[config.mk]
export PLATFORM = ihp-sg13g2
export DESIGN_NAME = clk_tick_monitor
export DESIGN_NICKNAME = d
export VERILOG_FILES = /design/src/rtl/clk_tick_pkg.sv /design/src/rtl/clk_tick_monitor_sync_edge_det.sv /design/src/rtl/clk_tick_monitor.sv
export SDC_FILE = /design/constraint.sdc
export NUM_CORES = 1
export LEC_CHECK = 0
export BUFFER_PORTS_ARGS = -buffer_cell sg13g2_buf_2
export CAP_MARGIN = 20
export CORE_MARGIN = 22
export CORE_UTILIZATION = 35
export CTS_CLUSTER_SIZE = 5
export DETAILED_ROUTE_END_ITERATION = 8
export GPL_TIMING_DRIVEN = 0
export PLACE_DENSITY = 0.58
export REMOVE_ABC_BUFFERS = 1
export SYNTH_ARGS = -nofsm -noshare
export SYNTH_HDL_FRONTEND = slang
export SYNTH_SLANG_ARGS = --single-unit
export TNS_END_PERCENT = 20
[constraint.sdc]
create_clock -name clk -period 1.97 [get_ports clk]
set_input_delay 0.197 -clock clk [delete_from_list [all_inputs] [get_ports clk]]
set_output_delay 0.197 -clock clk [all_outputs]
set_load 0.01 [all_outputs]
[src/rtl/clk_tick_pkg.sv]
// clk_tick_pkg: shared widths, default constants and FSM states for clk_tick_monitor
package clk_tick_pkg;
  localparam int PERIOD_W = 17;
  localparam int MS_W = 10;
  localparam int NUM_DIV_DEF = 50000;
  localparam int TOL_DEF = 64;
  localparam int TIMEOUT_DEF = 100000;
  typedef enum logic [1:0] {SEARCH, MEASURE, LOCKED, LOST} state_e;
endpackage

[src/rtl/clk_tick_monitor_sync_edge_det.sv]
// sync_edge_det: two-flop synchronizer plus edge flop; rise is combinational, tick is rise registered
module sync_edge_det (
  input  logic clk,
  input  logic rst,
  input  logic d,
  output logic rise,
  output logic tick
);
  logic [2:0] sh_q, sh_d;
  logic tick_q, tick_d;
  // shift s1 -> s2 -> s3 and flag s2 going high
  always_comb begin
    sh_d = {sh_q[1:0], d};
    rise = sh_q[1] & ~sh_q[2];
    tick_d = rise;
  end
  // synchronizer and tick registers
  always_ff @(posedge clk) begin
    if (rst) begin
      sh_q <= '0;
      tick_q <= 1'b0;
    end else begin
      sh_q <= sh_d;
      tick_q <= tick_d;
    end
  end
  assign tick = tick_q;
endmodule

[src/rtl/clk_tick_monitor.sv]
// clk_tick_monitor: clk_div tick extraction, period lock/loss FSM and 1 s tick; CLK_TICK_MONITOR_JITTER_STATS_EN adds period min/max
module clk_tick_monitor
  import clk_tick_pkg::*;
#(
  parameter int NUM_DIV = NUM_DIV_DEF,
  parameter int TOL = TOL_DEF,
  parameter int LOCK_CNT = 4,
  parameter int TIMEOUT = TIMEOUT_DEF,
  parameter int MS_PER_SEC = 1000
) (
  input  logic                clk,
  input  logic                rst,
  input  logic                clk_div,
  output logic                tick,
  output logic                sec_tick,
  output logic                locked,
  output logic                lost,
  output logic [PERIOD_W-1:0] period,
  output logic [PERIOD_W-1:0] period_min,
  output logic [PERIOD_W-1:0] period_max
);
  localparam logic [PERIOD_W-1:0] LO = PERIOD_W'(NUM_DIV - TOL);
  localparam logic [PERIOD_W-1:0] HI = PERIOD_W'(NUM_DIV + TOL);
  localparam logic [PERIOD_W-1:0] TMO = PERIOD_W'(TIMEOUT);
  localparam logic [MS_W-1:0] MS_LAST = MS_W'(MS_PER_SEC - 1);
  localparam logic [7:0] LOCK_N = 8'(LOCK_CNT);
  state_e state_q, state_d;
  logic [PERIOD_W-1:0] cnt_q, cnt_d, period_q, period_d, period_new;
  logic [7:0] good_q, good_d;
  logic [MS_W-1:0] ms_q, ms_d;
  logic sec_q, sec_d;
  logic rise, good, measuring;
  sync_edge_det u_sync (
    .clk(clk),
    .rst(rst),
    .d(clk_div),
    .rise(rise),
    .tick(tick)
  );
  // period counter, lock FSM and ms divider; outputs land on the same edge as tick
  always_comb begin
    period_new = cnt_q + 1'b1;
    good = period_new >= LO && period_new <= HI;
    measuring = state_q == MEASURE || state_q == LOCKED;
    cnt_d = rise ? '0 : cnt_q == TMO ? cnt_q : cnt_q + 1'b1;
    period_d = rise && measuring ? period_new : period_q;
    state_d = state_q;
    good_d = good_q;
    if (rise && (!measuring || !good)) begin
      state_d = MEASURE;
      good_d = '0;
    end else if (rise && state_q == MEASURE) begin
      good_d = good_q + 8'd1;
      state_d = good_d == LOCK_N ? LOCKED : MEASURE;
    end else if (!rise && measuring && cnt_q == TMO - 1'b1) begin
      state_d = LOST;
    end
    ms_d = state_d != LOCKED ? '0 : rise && state_q == LOCKED ? (ms_q == MS_LAST ? '0 : ms_q + 1'b1) : ms_q;
    sec_d = rise && state_q == LOCKED && ms_q == MS_LAST;
  end
  // state and counter registers
  always_ff @(posedge clk) begin
    if (rst) begin
      state_q <= SEARCH;
      cnt_q <= '0;
      period_q <= '0;
      good_q <= '0;
      ms_q <= '0;
      sec_q <= 1'b0;
    end else begin
      state_q <= state_d;
      cnt_q <= cnt_d;
      period_q <= period_d;
      good_q <= good_d;
      ms_q <= ms_d;
      sec_q <= sec_d;
    end
  end
  assign sec_tick = sec_q;
  assign locked = state_q == LOCKED;
  assign lost = state_q == LOST;
  assign period = period_q;
`ifdef CLK_TICK_MONITOR_JITTER_STATS_EN
  logic [PERIOD_W-1:0] period_min_q, period_min_d, period_max_q, period_max_d;
  // seed on lock entry, widen on every rise while locked, hold otherwise
  always_comb begin
    period_min_d = period_min_q;
    period_max_d = period_max_q;
    if (rise && state_q == MEASURE && state_d == LOCKED) begin
      period_min_d = period_new;
      period_max_d = period_new;
    end else if (rise && state_q == LOCKED) begin
      period_min_d = period_new < period_min_q ? period_new : period_min_q;
      period_max_d = period_new > period_max_q ? period_new : period_max_q;
    end
  end
  // jitter statistic registers
  always_ff @(posedge clk) begin
    if (rst) begin
      period_min_q <= '0;
      period_max_q <= '0;
    end else begin
      period_min_q <= period_min_d;
      period_max_q <= period_max_d;
    end
  end
  assign period_min = period_min_q;
  assign period_max = period_max_q;
`else
  assign period_min = '0;
  assign period_max = '0;
`endif
endmodule

; Word level (Yosys, flattened, before mapping)
; Index checks and enable logic that the tools add are counted.
[classes]
n_addsub = 3
mul = 0
div = 0
order_cmp = 2
eq_ne = 8
shift = 0
muxes = 5
bitwise = 2
reduce_logical = 16
[ops]
columns = op, count
row1 = "equality test 17 bit, second input constant", 2
row2 = "adder 17 x 1 -> 17 bit, second input constant", 1
row3 = ">= comparator 17 x 16 -> 1 bit, second input constant", 1
row4 = "<= comparator 17 x 16 -> 1 bit, second input constant", 1
row5 = "adder 10 x 1 -> 10 bit, second input constant", 1
row6 = "equality test 10 bit, second input constant", 1
row7 = 2-to-1 mux 10 bit, 1
row8 = "adder 8 x 1 -> 8 bit, second input constant", 1
row9 = "equality test 8 x 3 -> 1 bit, second input constant", 1
row10 = logical AND 1 bit, 8
row11 = 2-to-1 mux 2 bit, 4
row12 = OR reduction 2 bit, 3
row13 = "equality test 2 bit, second input constant", 2
row14 = zero test 1 bit, 3
row15 = "equality test 2 x 1 -> 1 bit, second input constant", 1
row16 = logical OR 1 bit, 2
row17 = "inequality test 2 bit, second input constant", 1
row18 = AND 1 bit, 1
row19 = inverter 1 bit, 1
[totals]
register_bits = 59
latchBits = 0
mem_bits_rw = 0
rom_bits = 0
in_bits = 3
out_inout_bits = 55
wordCells = 44
n_memories = 0

; Longest topological paths before layout
; Gate-level depths: netlist (run 1).
[logic_depth]
depth_word = 10
depth_mapped = 7
ltp_nobuf = 6

; Hierarchy
; A second synthesis (run 1) with hierarchy kept.
[hier_totals]
cells_unflattened = 329
hier_area_um2 = 5439.6
[modules_own_cells]
columns = module, instances, cells_per_inst, area_each_um2, seq_area_each_um2
row1 = clk_tick_monitor, 1, 319, 5187.4, 2694.4
row2 = sync_edge_det, 1, 10, 252.2, 196.0

; Least setup slack after synthesis (run 1)
; Ideal clock, no wire load.
[synth_timing]
path_kind = register -> register
startpoint = reg cnt_q[5]
endpoint = reg ms_q[3]
setup_time_ns = 0.127
arrival_time_ns = 1.368
required_time_ns = 1.843
slack_ns = 0.475
path_stages_with_launch = 7
path_buffers = 0
synth_period_minus_slack_ns = 1.495
path_cell_list = dfrbpq_1 nand4_1 nor4_2 a22oi_1 o21ai_1 nand4_1 nor2_1
[synth_between]
elab_chain_cells = 9
elab_cells_between_ends = 14
classes_between = 1 x add/sub / 2 x order compare / 2 x eq/ne / 3 x mux / 6 x reduce/logical
[synth_rtl]
columns = element, line
row1 = from (decl), clk_tick_monitor.sv:28  ; logic [PERIOD_W-1:0] cnt_q, cnt_d, period_q, period_d, period_new;
row2 = from (signal assigned), clk_tick_monitor.sv:72  ; cnt_q <= cnt_d;
row3 = adder 17 x 1 -> 17 bit, clk_tick_monitor.sv:42  ; period_new = cnt_q + 1'b1;
row4 = >= comparator 17 x 16 -> 1 bit / <= comparator 17 x 16 -> 1 bit (equally long branches), clk_tick_monitor.sv:43  ; good = period_new >= LO && period_new <= HI;
row5 = logical AND 1 bit, clk_tick_monitor.sv:43
row6 = zero test 1 bit, clk_tick_monitor.sv:49  ; if (rise && (!measuring || !good)) begin
row7 = logical OR 1 bit, clk_tick_monitor.sv:49
row8 = logical AND 1 bit, clk_tick_monitor.sv:49
row9 = 2-to-1 mux 2 bit (*), clk_tick_monitor.sv:49
row10 = inequality test 2 bit (*), clk_tick_monitor.sv:58  ; ms_d = state_d != LOCKED ? '0 : rise && state_q == LOCKED ? (ms_q == MS_LAST ? '0 : ms_q + 1'b1) : ms_q;
row11 = OR reduction 2 bit (no line) (*), -
row12 = to (signal assigned), clk_tick_monitor.sv:75  ; ms_q <= ms_d;
row13 = to (decl), clk_tick_monitor.sv:30  ; logic [MS_W-1:0] ms_q, ms_d;
; Mark *: on every way between the ends. The rest lies on a longest branch, timed or not.
; A chain may end at the register's enable or synchronous reset.

; Worst setup path after layout (run 1)
[layout_timing]
startpoint = reg cnt_q[5]
endpoint = reg state_q[1]
[layout_between]
elab_chain_cells = 7
elab_cells_between_ends = 12
classes_between = 1 x add/sub / 2 x order compare / 1 x eq/ne / 3 x mux / 5 x reduce/logical
[layout_rtl]
columns = element, line
row1 = adder 17 x 1 -> 17 bit, clk_tick_monitor.sv:42
row2 = >= comparator 17 x 16 -> 1 bit / <= comparator 17 x 16 -> 1 bit (equally long branches), clk_tick_monitor.sv:43
row3 = logical AND 1 bit, clk_tick_monitor.sv:43
row4 = zero test 1 bit, clk_tick_monitor.sv:49
row5 = logical OR 1 bit, clk_tick_monitor.sv:49
row6 = logical AND 1 bit, clk_tick_monitor.sv:49
row7 = 2-to-1 mux 2 bit (*), clk_tick_monitor.sv:49
row8 = to (signal assigned), clk_tick_monitor.sv:71  ; state_q <= state_d;
row9 = to (decl), clk_tick_monitor.sv:27  ; state_e state_q, state_d;
; Marks and branches as above.

==> run metrics, run 1 <==
status finished with violations; failing checks max-fanout violations; headroom to the max-slew limit 0.8186; Leakage Power 549.9 nW; Top Ports 58; Filler cells 918; Worst-path clk slew 0.03 ns; pin count of the biggest net entering global routing 17; RSZ-0062 raised after global routing false; n_taps 0; first-pass GRT wire length 13.87 mm; ant diodes 0; area delta synth->final 21.18%; max incr delay on CP 0.32 ns; chip height 167.1 um; Total Nets Final 433; Max Clk Rate 566.4 MHz; row cnt 32; CP arrival 1.97 ns; DRC violations left 0; final worst path period share 0.8962; ys flop type dfrbpq_1; final hold vios 0; Slew @ Worst Pin 0.4548 ns; Crit Path Max Fanout 8; crit-path leading delay family simple AND/OR/NAND/NOR gates; H-tree levels 4; CTS max path bufs 2; drt wl/cell 20.57 um; die area 0.02792 mm2; Slowest-stage cell, CP nand4_1; Final Setup Violations 0; via-per-instance ratio 4.928; Setup Crit Path Kind reg2reg; vias in the first global route 2249; share of cells above drive strength 1 0.1085; cts repair resizes 0; max-fanout violation count 1; CTS sink cnt 59; Buf/Inv on CP 1; drt first pass iters 4; Slew Limit Fails 0; CTS tree done; Placeable Area 0.01486 mm2; synthesized area per cell 16.42 um2; Peak supply drop 0.007127 V; P per Cell Area 415.9 mW/mm2; worst-case clock skew 0.003491 ns; WP data required 2.18 ns; final worst setup slack 0.2045 ns; min Tclk post-route 1.766 ns; sum of negative setup slack 0 ns; sequential area share after synthesis 0.5450; Hold Path Class in2reg; Total GRT Usage 0.04516; initial antenna violation count 0; Startpoint Class register; Starting Density 0.3568; CP endpoint kind register; total congestion overflow 0; Yosys reg bits 59; Place WS 0.001798 ns; Clock Tree Root buf_4; Synth Instances 323; number of I/O port buffers 23; Via Count 2134; Synth warnings 1; fin cells 433; Synth Cell Area 0.005303 mm2; DIE WIDTH 167.1 um; CP Cell Sequence nand4_1 > nor4_2 > a22oi_1 > o21ai_1 > nand2_2 > buf_1 > a21oi_1; HPWL after DPL 6.805 mm; 1st-iter DRT viols 90; Distinct cells, synth 26; Routed Antenna Nets 0; final WL 8.907 mm; dpl cells 406; gp weighted congestion 0.5143; Max-cap violations 0; Skew-Pair Late Insertion Delay 0.33 ns; clock buffers created by TritonCTS 17
==> routing by layer <==
layer   wire [um]  vias up  track usage
Metal4        118        0            0
Metal5          0        -            0
Metal2       4479      918       0.1077
Metal3       4309       17      0.07643
Metal1          -     1199            -
==> layout make-up <==
class	instances	area, um2	area share
clock inverter	5	27.22	0.004235
timing repair buffer	39	348.4	0.05421
multi-input combinational	212	2050	0.3190
tie	93	675.0	0.1050
inverter	8	43.55	0.006776
clock buffer	17	391.9	0.06098
sequential	59	2890	0.4497
==> power by group <==
part	switching [mW]	internal, mW	total [mW]
Combinational	0.0524	0.0141	0.0665
Clock	0.349	0.618	0.968
Sequential	0.00597	1.63	1.64
==> Yosys cell counts, types with 2 or more instances <==
master	instances	share of area
a21oi_1	15	0.026
a22oi_1	2	0.0041
and2_1	9	0.015
and3_1	4	0.0096
buf_1	42	0.057
dfrbpq_1	59	0.54
inv_1	8	0.0082
nand2_1	19	0.026
nand2b_1	5	0.0086
nand3_1	12	0.021
nand3b_1	2	0.0048
nand4_1	10	0.021
nor2_1	65	0.089
nor2b_1	6	0.010
nor3_1	8	0.014
nor4_1	5	0.010
o21ai_1	9	0.015
or3_2	3	0.0082
or4_1	2	0.0055
xnor2_1	15	0.041
xor2_1	18	0.049
==> final timing paths <==
check | start | endpoint | slack (ns) | cells after the start
setup / recovery | cnt_q[5] | state_q[1] | 0.20 | 7
hold / removal | rst | period[5] | 0.18 | 3
setup reg to reg | cnt_q[5] | state_q[1] | 0.20 | 7
hold reg to reg | u_sync.sh_q[0] | u_sync.sh_q[1] | 0.26 | 1
==> placed cells by master (no fill, tap or decap), drive strengths merged <==
master       synthesis  routed
a21oi               15      15
a22oi                2       2
and2                 9       9
and3                 4       4
and4                 1       1
buf                 42      55
dfrbpq              59      59
dlygate4sd3          0       1
inv                  8      13
nand2               20      20
nand2b               5       5
nand3               12      12
nand3b               2       2
nand4               10      10
nor2                65      65
nor2b                6       6
nor3                 8       8
nor4                 6       6
o21ai                9       9
or3                  3       3
or4                  2       2
tiehi                1      59
tielo                1      34
xnor2               15      15
xor2                18      18
==> cell families (layout without fill, tap and decap cells) <==
| kind of cell | after synthesis | in the layout | synth area share |
|---|---|---|---|
| AND/OR/NAND/NOR | 153 | 153 | 0.2511 |
| flip-flops | 59 | 59 | 0.5450 |
| buffers and inverters | 50 | 69 | 0.06569 |
| XOR/XNOR | 33 | 33 | 0.09032 |
| AO/OA/AOI/OAI | 26 | 26 | 0.04515 |
| other | 2 | 93 | 0.002737 |
==> metrics by stage <==
step           power (mW)  cell area [um2]  hold WS [ns]  utilization
2_1_floorplan       1.696             5659        0.2432            -
3_3_place_gp        1.710             5868        0.2483       0.3948
3_5_place_dp        1.715             5948        0.2513       0.4001
4_1_cts             2.688             6396      0.002830       0.4303
5_1_grt             2.755             6427        0.1778       0.4324
6_report            2.673             6427        0.1788       0.4324
==> sequential cells by signal, summed over array words and instances (netlist names) <==
signal,flops
u_sync.sh_q,3
sec_tick,1
ms_q,10
cnt_q,17
state_q,2
u_sync.tick,1
good_q,8
period,17
==> timing repair <==
| action | in CTS | in global routing |
|---|---|---|
| endpoints found under the hold margin | 0 | 1 |
| pin swaps | 1 | 2 |
| hold buffers | 0 | 1 |
| setup endpoints to repair | 5 | 8 |
| setup buffers | 3 | 1 |
==> tightest hold or removal path, cell delays in order <==
cell and delay, ns:
buf_2 0.05, buf_1 0.16, nor2_1 0.07
(Power assumes the default switching activity.)
==> run 2, diff against run 1 <==
- RECOVER_POWER: unset -> 25
==> run 2 against run 1 <==
Net effect:
- the flow still finishes with violations (max-fanout violations)
- count of clock-buffer cells in the layout did not move
- critical path depth did not move
- cell area fell by 0.42%
- power barely moved
- worst setup slack barely moved
- register-to-register slack barely moved
- core utilization fell by 0.18 points
- die area did not move
- critical endpoint unchanged
- highest routed layer is now Metal5
==> run metrics, run 2 (synthesis gave the netlist of run 1 again) <==
status finished with violations; failing checks max-fanout violations; Design Area, Final 0.006399 mm2 (-0.42%); Max-cap violations 0 (unchanged); switch share 0.1526 (about the same); RSZ-0062 raised after global routing false; Skew-Pair Late Insertion Delay 0.33 ns (about the same); Total GRT Usage 0.04516 (unchanged); sum of negative setup slack 0 ns (unchanged); H-tree levels 4 (unchanged); ant diodes 0 (unchanged); via-per-instance ratio 4.935 (+0.14%); Combinational Power Share 0.025 (about the same); Hold Path Class in2reg; min Tclk post-route 1.765 ns (-0.00002500 ns); Worst-path clk slew 0.03 ns (about the same); Slowest-stage cell, CP nand4_1; row cnt 32 (unchanged); P per Cell Area 417.7 mW/mm2 (+0.43%); vias in the first global route 2249 (unchanged); final worst path period share 0.8962 (about the same); Power Total 2.673 mW (about the same); P_sw 407.8 uW (+0.10%); Final Setup Violations 0 (unchanged); CTS max path bufs 2 (unchanged); drt first pass iters 4 (unchanged); pin count of the biggest net entering global routing 17 (unchanged); Slew @ Worst Pin 0.4548 ns (-0.00005341 ns); dpl cells 406 (unchanged); max-fanout violation count 1 (unchanged); fin cells 433 (unchanged); HPWL after DPL 6.805 mm (unchanged); Via Count 2137 (+0.14%); Post-Route Utilization 0.4305 (-0.001831); area delta synth->final 20.66%; CTS sink cnt 59 (unchanged); worst-case clock skew 0.003642 ns (+0.0001508 ns); Clock Tree Root buf_4; most frequent cells in the layout 65 x nor2_1, 59 x dfrbpq_1, 59 x tiehi; 1st-iter DRT viols 88 (-2.2%); DIE WIDTH 167.1 um (unchanged); CTS tree done; commonest non-fill, non-tap cell in the layout nor2_1; CP Cell Sequence nand4_1 > nor4_2 > a22oi_1 > o21ai_1 > nand2_2 > buf_1 > a21oi_1; max incr delay on CP 0.32 ns (about the same); Peak supply drop 0.009308 V (+31%); CP endpoint kind register; gp weighted congestion 0.5143 (unchanged); CP arrival 1.97 ns (about the same); Crit Path Max Fanout 8 (unchanged); final hold vios 0 (unchanged); Slew Limit Fails 0 (unchanged); post-placement cell area 0.005948 mm2 (unchanged); share of cells above drive strength 1 0.07390 (-0.03464); Buf/Inv on CP 1 (unchanged); Setup Crit Path Kind reg2reg; total congestion overflow 0 (unchanged); first-pass GRT wire length 13.87 mm (unchanged); number of I/O port buffers 23 (unchanged); crit-path leading delay family simple AND/OR/NAND/NOR gates; Place WS 0.001798 ns (unchanged); final worst setup slack 0.2045 ns (+0.00002500 ns); final WL 8.894 mm (-0.15%); internal power 2.265 mW (about the same); clock power share 0.362 (about the same); DRC violations left 0 (unchanged); die area 0.02792 mm2 (unchanged); Starting Density 0.3568 (unchanged); Top Ports 58 (unchanged); sequential power share 0.613 (about the same); Total Nets Final 433 (unchanged); Max Clk Rate 566.4 MHz (about the same); Startpoint Class register; clock buffers created by TritonCTS 17 (unchanged); chip height 167.1 um (unchanged); Routed Antenna Nets 0 (unchanged); drt wl/cell 20.54 um (-0.15%); Placeable Area 0.01486 mm2 (unchanged); hold_ws 0.1790 ns (+0.0002750 ns); Leakage Power 548.9 nW (-0.17%); headroom to the max-slew limit 0.8186 (about the same); WP data required 2.18 ns (about the same); initial antenna violation count 0 (unchanged); n_taps 0 (unchanged)
-- run 2: power groups by stage --
stage / Clock [mW] / Sequential (mW) / Combinational (mW)
floorplan: 0 / 1.65 / 0.0433
global placement: 0 / 1.65 / 0.0562
detailed placement: 0 / 1.65 / 0.0609
CTS: 0.989 / 1.64 / 0.0612
global route: 1.04 / 1.64 / 0.0774
finish: 0.968 / 1.64 / 0.0662
-- run 2: final timing paths --
kind	from	endpoint	slack [ns]	cells past startpoint
min reg2reg	u_sync.sh_q[0]	u_sync.sh_q[1]	0.26	1
min	rst	period[5]	0.18	3
max reg2reg	cnt_q[5]	state_q[1]	0.20	7
max	cnt_q[5]	state_q[1]	0.20	7
-- run 2: timing repair --
action                                  CTS  global route
setup buffers                             3             1
pin swaps                                 1             2
gates resized for setup                   0             0
hold buffers                              0             1
hold endpoints to repair                  0             1
endpoints found under the setup margin    5             8
-- run 2: worst register-to-register path: stages, from the launching register on --
cell,delay (ns)
dfrbpq_1,0.27
nand4_1,0.32
nor4_2,0.27
a22oi_1,0.19
o21ai_1,0.24
nand2_2,0.10
buf_1,0.16
a21oi_1,0.09
-- run 2: routing by layer --
| layer | vias up | share of wire | routed length (um) | global-route usage |
|---|---|---|---|---|
| Metal1 | 1199 | - | - | - |
| Metal2 | 919 | 0.50 | 4466 | 0.1077 |
| Metal3 | 17 | 0.48 | 4308 | 0.07643 |
| Metal4 | 2 | 0.013 | 117 | 0 |
| Metal5 | - | 0.00011 | 1 | 0 |
-- run 2: final cells by class --
type / count / area [um2]
Inverter: 8 / 43.55
Tie cell: 93 / 675.0
Fill cell: 928 / 8464
Multi-Input combinational cell: 212 / 2050
Sequential cell: 59 / 2890
Timing Repair Buffer: 39 / 321.1
Clock buffer: 17 / 391.9
Clock inverter: 5 / 27.22
==> run 3, diff against run 2 <==
==> constraint.sdc (replaced) <==
create_clock -name clk -period 1.97 [get_ports clk]
set_input_delay 0.0985 -clock clk [delete_from_list [all_inputs] [get_ports clk]]
set_output_delay 0.0985 -clock clk [all_outputs]
set_load 0.01 [all_outputs]
==> run 3 against run 2 <==
Net effect:
- the run still ends with max-fanout violations unresolved
- final cell count did not move
- wire length fell by 0.22%
- critical path depth did not move
- global-route usage did not move
- clock skew barely moved
- fmax fell by 0.73%
==> run metrics, run 3 (synthesis gave the netlist of run 1 again) <==
CP Cell Sequence nand4_1 > nor4_2 > a22oi_1 > o21ai_1 > nand2_2 > buf_1 > a21oi_1; hold wc startpoint rst; final WL 8.874 mm (-0.22%); Top Ports 58 (unchanged); Clock Tree Root buf_4; R2R Path End state_q[1]; Slew Limit Fails 0 (unchanged); sum of negative setup slack 0 ns (unchanged); Startpoint Class register; DRC violations left 0 (unchanged); final worst path period share 0.9028 (+0.006607); Max Clk Rate 562.3 MHz (-0.73%); Total Nets Final 433 (unchanged); Critical Path Stages 7 (unchanged); Final Setup Violations 0 (unchanged); P_sw 404.1 uW (-0.91%); row cnt 32 (unchanged); Design Area, Final 0.006399 mm2 (unchanged); internal power 2.265 mW (about the same); drt first pass iters 4 (unchanged); headroom to the max-slew limit 0.8186 (about the same); CP endpoint kind register; final hold vios 0 (unchanged); RSZ-0062 raised after global routing false; vias in the first global route 2249 (unchanged); hold path depth 3 (unchanged); Worst-path clk slew 0.03 ns (about the same); area delta synth->final 20.66% (unchanged); R2R Setup Slk 0.19 ns (about the same); Reg2Reg Depth 7 (unchanged); commonest non-fill, non-tap cell in the layout nor2_1; Crit Path Max Fanout 8 (unchanged); DR WL Metal4 86 um (-26%); total congestion overflow 0 (unchanged); first-pass GRT wire length 13.87 mm (unchanged); hold path endpoint period[5]; Slowest-stage cell, CP nand4_1; HPWL after DPL 6.805 mm (unchanged); Max-cap violations 0 (unchanged); Via Count 2142 (+0.23%); Skew-Pair Late Insertion Delay 0.33 ns (about the same); Combinational Power Share 0.025 (about the same); DIE WIDTH 167.1 um (unchanged); CP arrival 1.98 ns (about the same); hold_ws 0.08735 ns (-0.09169 ns); clock buffers created by TritonCTS 17 (unchanged); via-per-instance ratio 4.947 (+0.23%); worst r2r src cnt_q[5]; WP data required 2.18 ns (about the same); Slew @ Worst Pin 0.4548 ns (+0.00008941 ns); cts repair resizes 0 (unchanged); max-fanout violation count 1 (unchanged); H-tree levels 4 (unchanged); failing checks max-fanout violations; CTS sink cnt 59 (unchanged); most frequent cells in the layout 65 x nor2_1, 59 x dfrbpq_1, 59 x tiehi; Hold Path Class in2reg; n_taps 0 (unchanged); initial antenna violation count 0 (unchanged); gp weighted congestion 0.5143 (unchanged); sequential power share 0.614 (about the same); 1st-iter DRT viols 90 (+2.3%); status finished with violations; Starting Density 0.3568 (unchanged); die area 0.02792 mm2 (unchanged); drt wl/cell 20.49 um (-0.22%); number of I/O port buffers 23 (unchanged); Setup Crit Path Kind reg2reg; chip height 167.1 um (unchanged); Peak supply drop 0.009206 V (-1.1%); Placeable Area 0.01486 mm2 (unchanged); Leakage Power 548.9 nW (unchanged); clock power share 0.361 (about the same); min Tclk post-route 1.778 ns (+0.01302 ns); Buf/Inv on CP 1 (unchanged); DR WL Metal3 4.289 mm (-0.44%); ant diodes 0 (unchanged); Top Layer Used Metal4; CTS tree done; post-placement cell area 0.005948 mm2 (unchanged); switch share 0.1514 (-0.001178); Routed Antenna Nets 0 (unchanged); fin cells 433 (unchanged); Metal2 wire length 4.497 mm (+0.69%); dpl cells 406 (unchanged); max incr delay on CP 0.33 ns (about the same); pin count of the biggest net entering global routing 17 (unchanged); P per Cell Area 417.1 mW/mm2 (-0.14%); CTS max path bufs 2 (unchanged); Total GRT Usage 0.04516 (unchanged); share of cells above drive strength 1 0.07390 (unchanged); crit-path leading delay family simple AND/OR/NAND/NOR gates; worst-case clock skew 0.003884 ns (+0.0002426 ns)
run 3: cell counts in the layout (fill, tap and decap cells not counted):
No cell type changed its count.
run 3: cell type report:
cell class | count | area (um2)
clock buffers | 17 | 391.9
fillers | 928 | 8464
multi-input cells | 212 | 2050
tie cells | 93 | 675.0
inverters | 8 | 43.55
repair buffers | 39 | 321.1
flip-flops and latches | 59 | 2890
clock inverters | 5 | 27.22
run 3: metal layers:
layer   track usage  vias to the layer above
Metal1            -                     1199
Metal4            0                        0
Metal3      0.07643                       17
Metal5            0                        -
Metal2       0.1077                      926
run 3: repair_timing:
item                                   in CTS  in global routing
endpoints found under the hold margin       1                  0
gates cloned                                0                  0
setup buffers                               3                  1
pin swaps                                   1                  2
setup endpoints to repair                   5                  8
hold buffers                                1                  0
run 3: how the worst max path moves through the flow:
stage / startpoint / endpoint / slack [ns]
finish: cnt_q[5] / state_q[1] / 0.19
global route: cnt_q[5] / state_q[1] / 0.007
CTS: cnt_q[5] / ms_q[3] / 0.08
detailed placement: cnt_q[0] / ms_q[3] / 0.002
global placement: cnt_q[0] / ms_q[3] / 0.007
floorplan: cnt_q[0] / ms_q[3] / 0.41
run 3: tightest hold or removal path: stages:
cell and delay, ns:
buf_2 0.05, buf_1 0.17, nor2_1 0.07
run 3: power by group through the flow:
stage	Combinational, mW	Clock (mW)	Sequential (mW)
6_report	0.0664	0.964	1.64
5_1_grt	0.0774	1.04	1.64
4_1_cts	0.0624	0.989	1.64
3_5_place_dp	0.0609	0	1.65
3_3_place_gp	0.0562	0	1.65
2_1_floorplan	0.0433	0	1.65
run 3: through the flow:
| step | power, mW | utilization | worst slack [ns] |
|---|---|---|---|
| 2_1_floorplan | 1.696 | - | 0.4098 |
| 3_3_place_gp | 1.710 | 0.3948 | 0.006837 |
| 3_5_place_dp | 1.715 | 0.4001 | 0.001798 |
| 4_1_cts | 2.689 | 0.4314 | 0.07805 |
| 5_1_grt | 2.755 | 0.4305 | 0.006832 |
| 6_report | 2.669 | 0.4305 | 0.1915 |
